`src/rtl/spram_uart_dump.sv`:
```
// spram_uart_dump: reads a block of 16-bit SPRAM words and streams them over a
// byte-wide uart tx channel (send/tx_data, gated by tx_ready).
// Optional build macro SPRAM_DUMP_HEX_EN: each word is sent as 4 ASCII hex chars
// plus a line feed instead of 2 raw bytes; the FSM and handshake are unchanged.
module spram_uart_dump #(
  parameter int unsigned ADDR_W     = 16,
  parameter int unsigned RD_LATENCY = 1
) (
  input  logic              clk,
  input  logic              rst_n,
  input  logic              start,
  input  logic [ADDR_W-1:0] base_addr,
  input  logic [ADDR_W-1:0] word_count,
  output logic [ADDR_W-1:0] ram_addr,
  input  logic [15:0]       ram_rdata,
  input  logic              tx_ready,
  output logic              tx_send,
  output logic [7:0]        tx_data,
  output logic              busy,
  output logic              done
);

`ifdef SPRAM_DUMP_HEX_EN
  localparam int unsigned NBYTES = 5;
`else
  localparam int unsigned NBYTES = 2;
`endif
  localparam int unsigned IDX_W  = 3;
  localparam int unsigned WAIT_W = 2;

  typedef enum logic [2:0] {
    S_IDLE, S_RD_ISSUE, S_RD_WAIT, S_LOAD, S_SEND, S_GAP, S_NEXT, S_DONE
  } state_t;

  state_t            state;
  state_t            state_next;
  logic [ADDR_W-1:0] cur_addr;
  logic [ADDR_W-1:0] remaining;
  logic [15:0]       word_q;
  logic [IDX_W-1:0]  byte_idx;
  logic [WAIT_W-1:0] wait_cnt;

  // Byte idx of a word in transmit order (high byte / MSB nibble first).
  function automatic logic [7:0] byte_sel(input logic [15:0] w, input logic [IDX_W-1:0] idx);
`ifdef SPRAM_DUMP_HEX_EN
    logic [3:0] nib;
    case (idx)
      IDX_W'(0): nib = w[15:12];
      IDX_W'(1): nib = w[11:8];
      IDX_W'(2): nib = w[7:4];
      default:   nib = w[3:0];
    endcase
    if (idx == IDX_W'(4))   byte_sel = 8'h0A;
    else if (nib < 4'd10)   byte_sel = 8'h30 + {4'h0, nib};
    else                    byte_sel = 8'h37 + {4'h0, nib};
`else
    byte_sel = (idx == '0) ? w[15:8] : w[7:0];
`endif
  endfunction

  // State register.
  always_ff @(posedge clk or negedge rst_n) begin
    if (!rst_n) state <= S_IDLE;
    else        state <= state_next;
  end

  // Next-state logic.
  always_comb begin
    state_next = state;
    case (state)
      S_IDLE:     if (start) state_next = (word_count == '0) ? S_DONE : S_RD_ISSUE;
      S_RD_ISSUE: state_next = S_RD_WAIT;
      S_RD_WAIT:  if (wait_cnt == WAIT_W'(RD_LATENCY - 1)) state_next = S_LOAD;
      S_LOAD:     state_next = S_SEND;
      S_SEND:     if (tx_ready) state_next = S_GAP;
      S_GAP:      state_next = (byte_idx == IDX_W'(NBYTES)) ? S_NEXT : S_SEND;
      S_NEXT:     state_next = (remaining == ADDR_W'(1)) ? S_DONE : S_RD_ISSUE;
      S_DONE:     state_next = S_IDLE;
      default:    state_next = S_IDLE;
    endcase
  end

  // Byte strobe is combinational so it can never fire while the uart is not ready.
  always_comb begin
    tx_send = 1'b0;
    if (state == S_SEND) tx_send = tx_ready;
  end

  // Datapath and registered outputs.
  always_ff @(posedge clk or negedge rst_n) begin
    if (!rst_n) begin
      ram_addr  <= '0;
      tx_data   <= '0;
      busy      <= 1'b0;
      done      <= 1'b0;
      cur_addr  <= '0;
      remaining <= '0;
      word_q    <= '0;
      byte_idx  <= '0;
      wait_cnt  <= '0;
    end else begin
      done     <= (state_next == S_DONE);
      busy     <= (state_next != S_IDLE);
      wait_cnt <= ((state == S_RD_WAIT) && (state_next == S_RD_WAIT)) ? wait_cnt + WAIT_W'(1) : '0;
      case (state)
        S_IDLE: begin
          if (start) begin
            cur_addr  <= base_addr;
            remaining <= word_count;
          end
        end
        S_RD_ISSUE: ram_addr <= cur_addr;
        S_LOAD: begin
          word_q   <= ram_rdata;
          byte_idx <= '0;
          tx_data  <= byte_sel(ram_rdata, '0);
        end
        S_SEND: if (tx_ready) byte_idx <= byte_idx + IDX_W'(1);
        S_GAP:  if (byte_idx != IDX_W'(NBYTES)) tx_data <= byte_sel(word_q, byte_idx);
        S_NEXT: begin
          cur_addr  <= cur_addr + ADDR_W'(1);
          remaining <= remaining - ADDR_W'(1);
        end
        default: ;
      endcase
    end
  end

endmodule
```
`config.mk`:
```
export PLATFORM = ihp-sg13g2
export DESIGN_NAME = spram_uart_dump
export DESIGN_NICKNAME = d
export VERILOG_FILES = /design/src/rtl/spram_uart_dump.sv
export SDC_FILE = /design/constraint.sdc
export NUM_CORES = 1
export LEC_CHECK = 0
export ABC_AREA = 1
export CORE_ASPECT_RATIO = 0.9
export CORE_MARGIN = 18
export CORE_UTILIZATION = 50
export CTS_CLUSTER_SIZE = 8
export DETAILED_ROUTE_END_ITERATION = 10
export DONT_BUFFER_PORTS = 1
export PLACE_DENSITY = 0.71
export RECOVER_POWER = 50
export SLEW_MARGIN = 20
export SYNTH_ARGS = -nofsm -noshare
export SYNTH_HDL_FRONTEND = slang
export SYNTH_SLANG_ARGS = --single-unit
export TNS_END_PERCENT = 5
```
`constraint.sdc`:
```
create_clock -name clk -period 1.3 [get_ports clk]
set_input_delay 0.13 -clock clk [delete_from_list [all_inputs] [get_ports clk]]
set_output_delay 0.13 -clock clk [all_outputs]
set_load 0.02 [all_outputs]
```
==> results.sh, run 1 <==
export IMPL_intPower_mw=7.05
export IMPL_h_tree_depth=4
export IMPL_ys_warn_count=1
export IMPL_power_density_nw_per_um2=1110
export IMPL_synth_flop_cell="dfrbpq_1"
export IMPL_clock_path_buffers=2
export IMPL_yosysTopAreaCell="dfrbpq_1"
export IMPL_synth_comb_area_leader="simple AND/OR/NAND/NOR gates"
export IMPL_r2r_start="cur_addr[1]$_DFFE_PN0P_"
export IMPL_clkSinkCount=82
export IMPL_setup_violations=4
export IMPL_yosys_top_cells_area="dfrbpq_1, o21ai_1, nand2_1, a21oi_1, inv_1"
export IMPL_drt_iter0_drc=291
export IMPL_grt_overflow=0
export IMPL_final_hold_violation_count=75
export IMPL_postCtsSetupBuffers=0
export IMPL_slew_headroom_pct=89.1
export IMPL_place_congestion=0.499
export IMPL_drt_first_pass_iters=4
export IMPL_cts_tree="done"
export IMPL_max_cap_violations=0
export IMPL_rsz0062_at_grt="true"
export IMPL_startpoint_type="flip-flop"
export IMPL_syn_area_per_cell_um2=16.0
export IMPL_die_height_um=150
export IMPL_route_vias_total=3462
export IMPL_dr_wl_metal4_um=364
export IMPL_final_period_utilization_pct=104
export IMPL_ys_types=29
export IMPL_chipWidth_um=163
export IMPL_cts_buffers=17
export IMPL_drive_gt1_share_pct=8.17
export IMPL_hold_class="in2async"
export IMPL_cp_max_fo=4
export IMPL_finalCriticalPeriod_ps=1350
export IMPL_switchingPower_mw=2.68
export IMPL_gr_usage_all_layers_pct=8.04
export IMPL_ioPinCount=79
export IMPL_via_per_inst=6.15
export IMPL_p_seq_share_pct=59.1
export IMPL_wl_mm=14.0
export IMPL_worst_pin_slew_ps=274
export IMPL_antenna_found_initial=0
export IMPL_regArea_um2=4020
export IMPL_utilization_pct=63.6
export IMPL_combPwrFrac_pct=24.1
export IMPL_synth_most_common_cell="dfrbpq_1"
export IMPL_final_net_count=603
export IMPL_ant_nets=0
export IMPL_dp_hpwl_mm=10.2
export IMPL_ys_seq_area_share_pct=55.5
export IMPL_die_area_um2=24400
export IMPL_status="finished, violations left"
export IMPL_synth_compound_area_share_pct=15.4
export IMPL_hold_ws_ps=-90.6
export IMPL_yosys_area_share_xor_xnor_pct=1.20
export IMPL_start_util_pct=52.3
export IMPL_area_growth_pct=21.7
export IMPL_grt_max_degree=83
export IMPL_layout_setup_ws_ps=-48.6
export IMPL_fp_row_count=29
export IMPL_rr_worst_depth=9
export IMPL_tapCellCount=0
export IMPL_ys_top_cells_by_count="dfrbpq_1, inv_1, nand2_1, o21ai_1"
export IMPL_netlist_instances=451
export IMPL_fmax_mhz=742
export IMPL_multi_input_area_um2=2750
export IMPL_grt_pass1_vias=3593
export IMPL_p_leak_nw=373
export IMPL_root_buffer="buf_4"
export IMPL_muxShareOfSynthArea_pct=2.51
export IMPL_n_antenna_cell=0
export IMPL_nFillCells=696
export IMPL_peakVddDrop_v=0.0174
export IMPL_r2r_setup_slack_ps=-50
export IMPL_synthesis_area_um2=7240
export IMPL_post_drt_wl_per_cell_um=24.9
export IMPL_end_kind="flip-flop"
export IMPL_synth_seq_cells=82
export IMPL_synth_top_area_share_pct=55.5
export IMPL_critPathRequiredTime_ps=1510
export IMPL_fin_cells=563
export IMPL_core_um2=13800
export IMPL_clk_latency_ps=330
export IMPL_r2r_end="cur_addr[14]$_DFFE_PN0P_"
export IMPL_power_share_clock_pct=16.8
export IMPL_drv_fanout=1
export IMPL_wl_metal2_mm=7.59
export IMPL_arrival_ps=1560
export IMPL_fin_worst_skew_ps=5.47
export IMPL_highest_layer="Metal4"
export IMPL_wl_metal3_mm=6.07
export IMPL_clkTransAtPathRegs_ps=40
export IMPL_dp_cells=479
export IMPL_synth_nets=503
export IMPL_violations="negative hold slack, max-fanout violations, negative setup slack"
export IMPL_p_sw_share_pct=27.6
export IMPL_slew_violations=0
export IMPL_drcViolationCount=0
export IMPL_portBuffers=0
export IMPL_yosys_area_share_simple_pct=18.7
export IMPL_grt_pass1_wl_mm=22.5
export IMPL_critical_path_class="reg2reg"
state kept, by name, summed over array words and instances, names as in the netlist:
name and flops:
busy 1, ram_addr 16, state 3, byte_idx 3, remaining 16, cur_addr 16
wait_cnt 2, done 1, tx_data 8, word_q 16
cell families after synthesis:
family / count (synthesis)
buffers and inverters: 78
muxes: 10
xor gates and xnor gates: 6
AOI/OAI and AO/OA: 115
and+or+nand+nor: 160
DFF: 82
what timing repair did:
item / in CTS / in global routing
hold endpoints to repair: 138 / 8
resized for setup: 4 / 8
hold buffers: 48 / 5
pin swaps: 1 / 2
endpoints found under the setup margin: 4 / 25
per-stage QoR:
stage	worst slack, ps	instance area [um^2]	setup TNS [ps]	hold slack [ps]	power (mW)
floorplan	-3.25	7240	-3.25	227	7.26
global placement	56.8	7440	0	247	7.86
detailed placement	-29.9	7440	-74.0	251	7.96
CTS	-26.6	8700	-62.8	-83.1	9.71
global route	-181	8810	-1120	-66.7	10.3
finish	-48.6	8810	-111	-90.6	9.73
area by class of cell:
class,instances,area share (%)
clock buffer,17,4.45
timing repair buffer,100,14.0
multi-input combinational,291,31.3
inverter,59,3.69
clock inverter,14,0.865
sequential,82,45.7
layout by cell type (no fill, tap or decap), drive strengths merged:
cell | Yosys | routed
nor2b | 4 | 4
nor4 | 7 | 7
and2 | 1 | 1
a21o | 2 | 2
buf | 19 | 64
nand4 | 4 | 4
nor2 | 43 | 43
nand2 | 59 | 59
a21oi | 38 | 38
xnor2 | 5 | 5
nand3 | 14 | 14
nand2b | 5 | 5
xor2 | 1 | 1
dfrbpq | 82 | 82
dlygate4sd3 | 0 | 53
a22oi | 25 | 25
a221oi | 3 | 3
and3 | 1 | 1
inv | 59 | 73
o21ai | 47 | 47
nor3 | 14 | 14
or2 | 8 | 8
mux2 | 10 | 10
power by group through the flow:
stage | Combinational (mW) | Sequential, mW | Clock, mW
floorplan | 1.64 | 5.62 | 0
global placement | 2.11 | 5.75 | 0
detailed placement | 2.17 | 5.78 | 0
CTS | 2.29 | 5.76 | 1.67
global route | 2.69 | 5.86 | 1.78
finish | 2.34 | 5.75 | 1.64
how the worst max path moves through the flow:
stage / start / to / slack, ps / cells after the start
finish: cur_addr[1]$_DFFE_PN0P_ / cur_addr[14]$_DFFE_PN0P_ / -50 / 9
floorplan: cur_addr[0]$_DFFE_PN0P_ / cur_addr[15]$_DFFE_PN0P_ / -3 / 11
CTS: cur_addr[1]$_DFFE_PN0P_ / cur_addr[15]$_DFFE_PN0P_ / -30 / 11
detailed placement: cur_addr[0]$_DFFE_PN0P_ / cur_addr[15]$_DFFE_PN0P_ / -30 / 11
global route: cur_addr[0]$_DFFE_PN0P_ / cur_addr[15]$_DFFE_PN0P_ / -180 / 11
global placement: remaining[2]$_DFFE_PN0P_ / remaining[14]$_DFFE_PN0P_ / 60 / 13
worst max-delay path, stage by stage (launching register included):
cell	delay, ps
dfrbpq_2	190
nand2_2	70
nor3_2	90
nand4_1	150
nor3_2	110
nand3_1	150
nor3_2	180
xnor2_1	140
nor2_1	60
o21ai_1	80
routing by layer:
layer	GRT usage (%)	vias to the layer above
Metal1	-	1792
Metal2	20.9	1589
Metal3	12.2	81
Metal4	0.189	0
Metal5	0	-
Power figures use the tool's default switching activity.
==> run 2: changes to the inputs <==
CAP_MARGIN = 10   (was default)
RECOVER_POWER = 100   (was 50)
==> run 2 against run 1 <==
The run still ends with negative hold slack, max-fanout violations, negative setup slack unresolved. Core utilization down 0.17 points. Combinational power about the same. Flip-flop and latch count unchanged. Highest routed layer unchanged. Clock skew about the same. Global-route usage unchanged. Register-to-register slack about the same. Critical endpoint unchanged.
==> results.sh, run 2 (same netlist as run 1, synthesis figures left out) <==
export IMPL_dp_cells=479
export IMPL_n_antenna_cell=0
export IMPL_hold_class="in2async"
export IMPL_start_util_pct=52.3
export IMPL_fin_cells=563
export IMPL_arrival_ps=1550
export IMPL_dr_wl_metal4_um=438
export IMPL_root_buffer="buf_4"
export IMPL_die_height_um=150
export IMPL_layout_common_cells="dfrbpq_1, inv_1, nand2_1"
export IMPL_cp_max_fo=4
export IMPL_slew_violations=0
export IMPL_layout_setup_ws_ps=-43.0
export IMPL_chipWidth_um=163
export IMPL_grt_overflow=0
export IMPL_rr_worst_depth=9
export IMPL_cp_cell_sequence="nand2_2 > nor3_2 > nand4_1 > nor3_2 > nand3_1 > nor3_2 > xnor2_1 > nor2_1 > o21ai_1"
export IMPL_post_dp_cell_area_um2=7440
export IMPL_cts_tree="done"
export IMPL_finalCriticalPeriod_ps=1340
export IMPL_portBuffers=0
export IMPL_place_congestion=0.499
export IMPL_drive_gt1_share_pct=7.46
export IMPL_hold_ws_ps=-83.9
export IMPL_drt_iter0_drc=281
export IMPL_clkTransAtPathRegs_ps=40
export IMPL_final_period_utilization_pct=103
export IMPL_setup_violations=4
export IMPL_clkSinkCount=82
export IMPL_wl_metal2_mm=7.49
export IMPL_clock_path_buffers=2
export IMPL_gr_usage_all_layers_pct=8.04
export IMPL_drcViolationCount=0
export IMPL_max_cap_violations=0
export IMPL_critPathRequiredTime_ps=1510
export IMPL_post_drt_wl_per_cell_um=24.9
export IMPL_wl_metal3_mm=6.11
export IMPL_utilization_pct=63.5
export IMPL_via_per_inst=6.19
export IMPL_rsz0062_at_grt="true"
export IMPL_fmax_mhz=745
export IMPL_final_net_count=603
export IMPL_drt_first_pass_iters=4
export IMPL_drv_fanout=1
export IMPL_h_tree_depth=4
export IMPL_regArea_um2=4020
export IMPL_end_kind="flip-flop"
export IMPL_slowest_stage="dfrbpq_2"
export IMPL_antenna_found_initial=0
export IMPL_worst_pin_slew_ps=265
export IMPL_startpoint_type="flip-flop"
export IMPL_p_leak_nw=373
export IMPL_ant_nets=0
export IMPL_power_density_nw_per_um2=1100
export IMPL_ioPinCount=79
export IMPL_grt_pass1_wl_mm=22.5
export IMPL_route_vias_total=3483
export IMPL_cp_slowest_stage_delay_ps=190
export IMPL_final_common_cell="dfrbpq_1"
export IMPL_cts_buffers=17
export IMPL_multi_input_area_um2=2750
export IMPL_dp_hpwl_mm=10.2
export IMPL_status="finished, violations left"
export IMPL_wl_mm=14.0
export IMPL_stdcell_area_um2=8780
export IMPL_critical_path_class="reg2reg"
export IMPL_fin_tns_setup_ps=-96.3
export IMPL_grt_max_degree=83
export IMPL_cpMostUsedCell="nor3_2"
export IMPL_clk_latency_ps=330
export IMPL_final_hold_violation_count=75
export IMPL_core_um2=13800
export IMPL_area_growth_pct=21.3
export IMPL_tapCellCount=0
export IMPL_peakVddDrop_v=0.0174
export IMPL_grt_pass1_vias=3593
export IMPL_slew_headroom_pct=89.4
export IMPL_nFillCells=699
export IMPL_die_area_um2=24400
export IMPL_fin_worst_skew_ps=5.70
export IMPL_violations="negative hold slack, max-fanout violations, negative setup slack"
export IMPL_postCtsSetupBuffers=0
export IMPL_fp_row_count=29
-- run 2: cell count changes in the layout (fill, tap and decap cells not counted) --
cell     change
buf_2        -2
nor2b_2      -1
buf_1        +3
nor2b_1      +1
buf_8        -1
-- run 2: power breakdown --
group | switching, mW | internal, mW | total (mW)
Sequential | 0.682 | 5.07 | 5.75
Clock | 0.681 | 0.959 | 1.64
Combinational | 1.32 | 0.990 | 2.31
-- run 2: final timing paths --
kind | start | end | slack [ps]
max reg2reg | cur_addr[1]$_DFFE_PN0P_ | cur_addr[14]$_DFFE_PN0P_ | -40
max in group asynchronous | rst_n | remaining[9]$_DFFE_PN0P_ | 840
min | rst_n | remaining[4]$_DFFE_PN0P_ | -80
min reg2reg | wait_cnt[0]$_DFF_PN0_ | wait_cnt[0]$_DFF_PN0_ | 260
min in group clk | word_count[15] | remaining[15]$_DFFE_PN0P_ | 20
max | cur_addr[1]$_DFFE_PN0P_ | cur_addr[14]$_DFFE_PN0P_ | -40
-- run 2: routing by layer --
layer / up-vias / part of all wire, % / track usage, %
Metal1: 1792 / - / -
Metal2: 1602 / 53 / 20.9
Metal3: 89 / 44 / 12.2
Metal4: 0 / 3.1 / 0.189
Metal5: - / 0 / 0
-- run 2: critical path: cells and delay by family, from the launching register on --
kind,cells,cell delay (ps)
xor+xnor,1,140
flops,1,190
simple gates,7,810
compound gates,1,80
-- run 2: area by class of cell --
type | instances | share of cell area (%)
clock buffer | 17 | 4.46
clock inverter | 14 | 0.868
inverter | 59 | 3.70
multi-input combinational | 291 | 31.3
sequential | 82 | 45.8
timing repair buffer | 100 | 13.8
-- run 2: through the flow --
| stage | power (mW) | setup WS [ps] |
|---|---|---|
| 2_1_floorplan | 7.26 | -3.25 |
| 3_3_place_gp | 7.86 | 56.8 |
| 3_5_place_dp | 7.96 | -29.9 |
| 4_1_cts | 9.71 | -26.6 |
| 5_1_grt | 10.3 | -181 |
| 6_report | 9.70 | -43.0 |
-- run 2: timing repair --
| action | 4_1_cts | 5_1_grt |
|---|---|---|
| hold buffers | 48 | 5 |
| gates resized for setup | 4 | 8 |
| endpoints found under the setup margin | 4 | 25 |
| gates cloned | 0 | 0 |
| pin swaps | 1 | 2 |
| hold endpoints to repair | 138 | 8 |
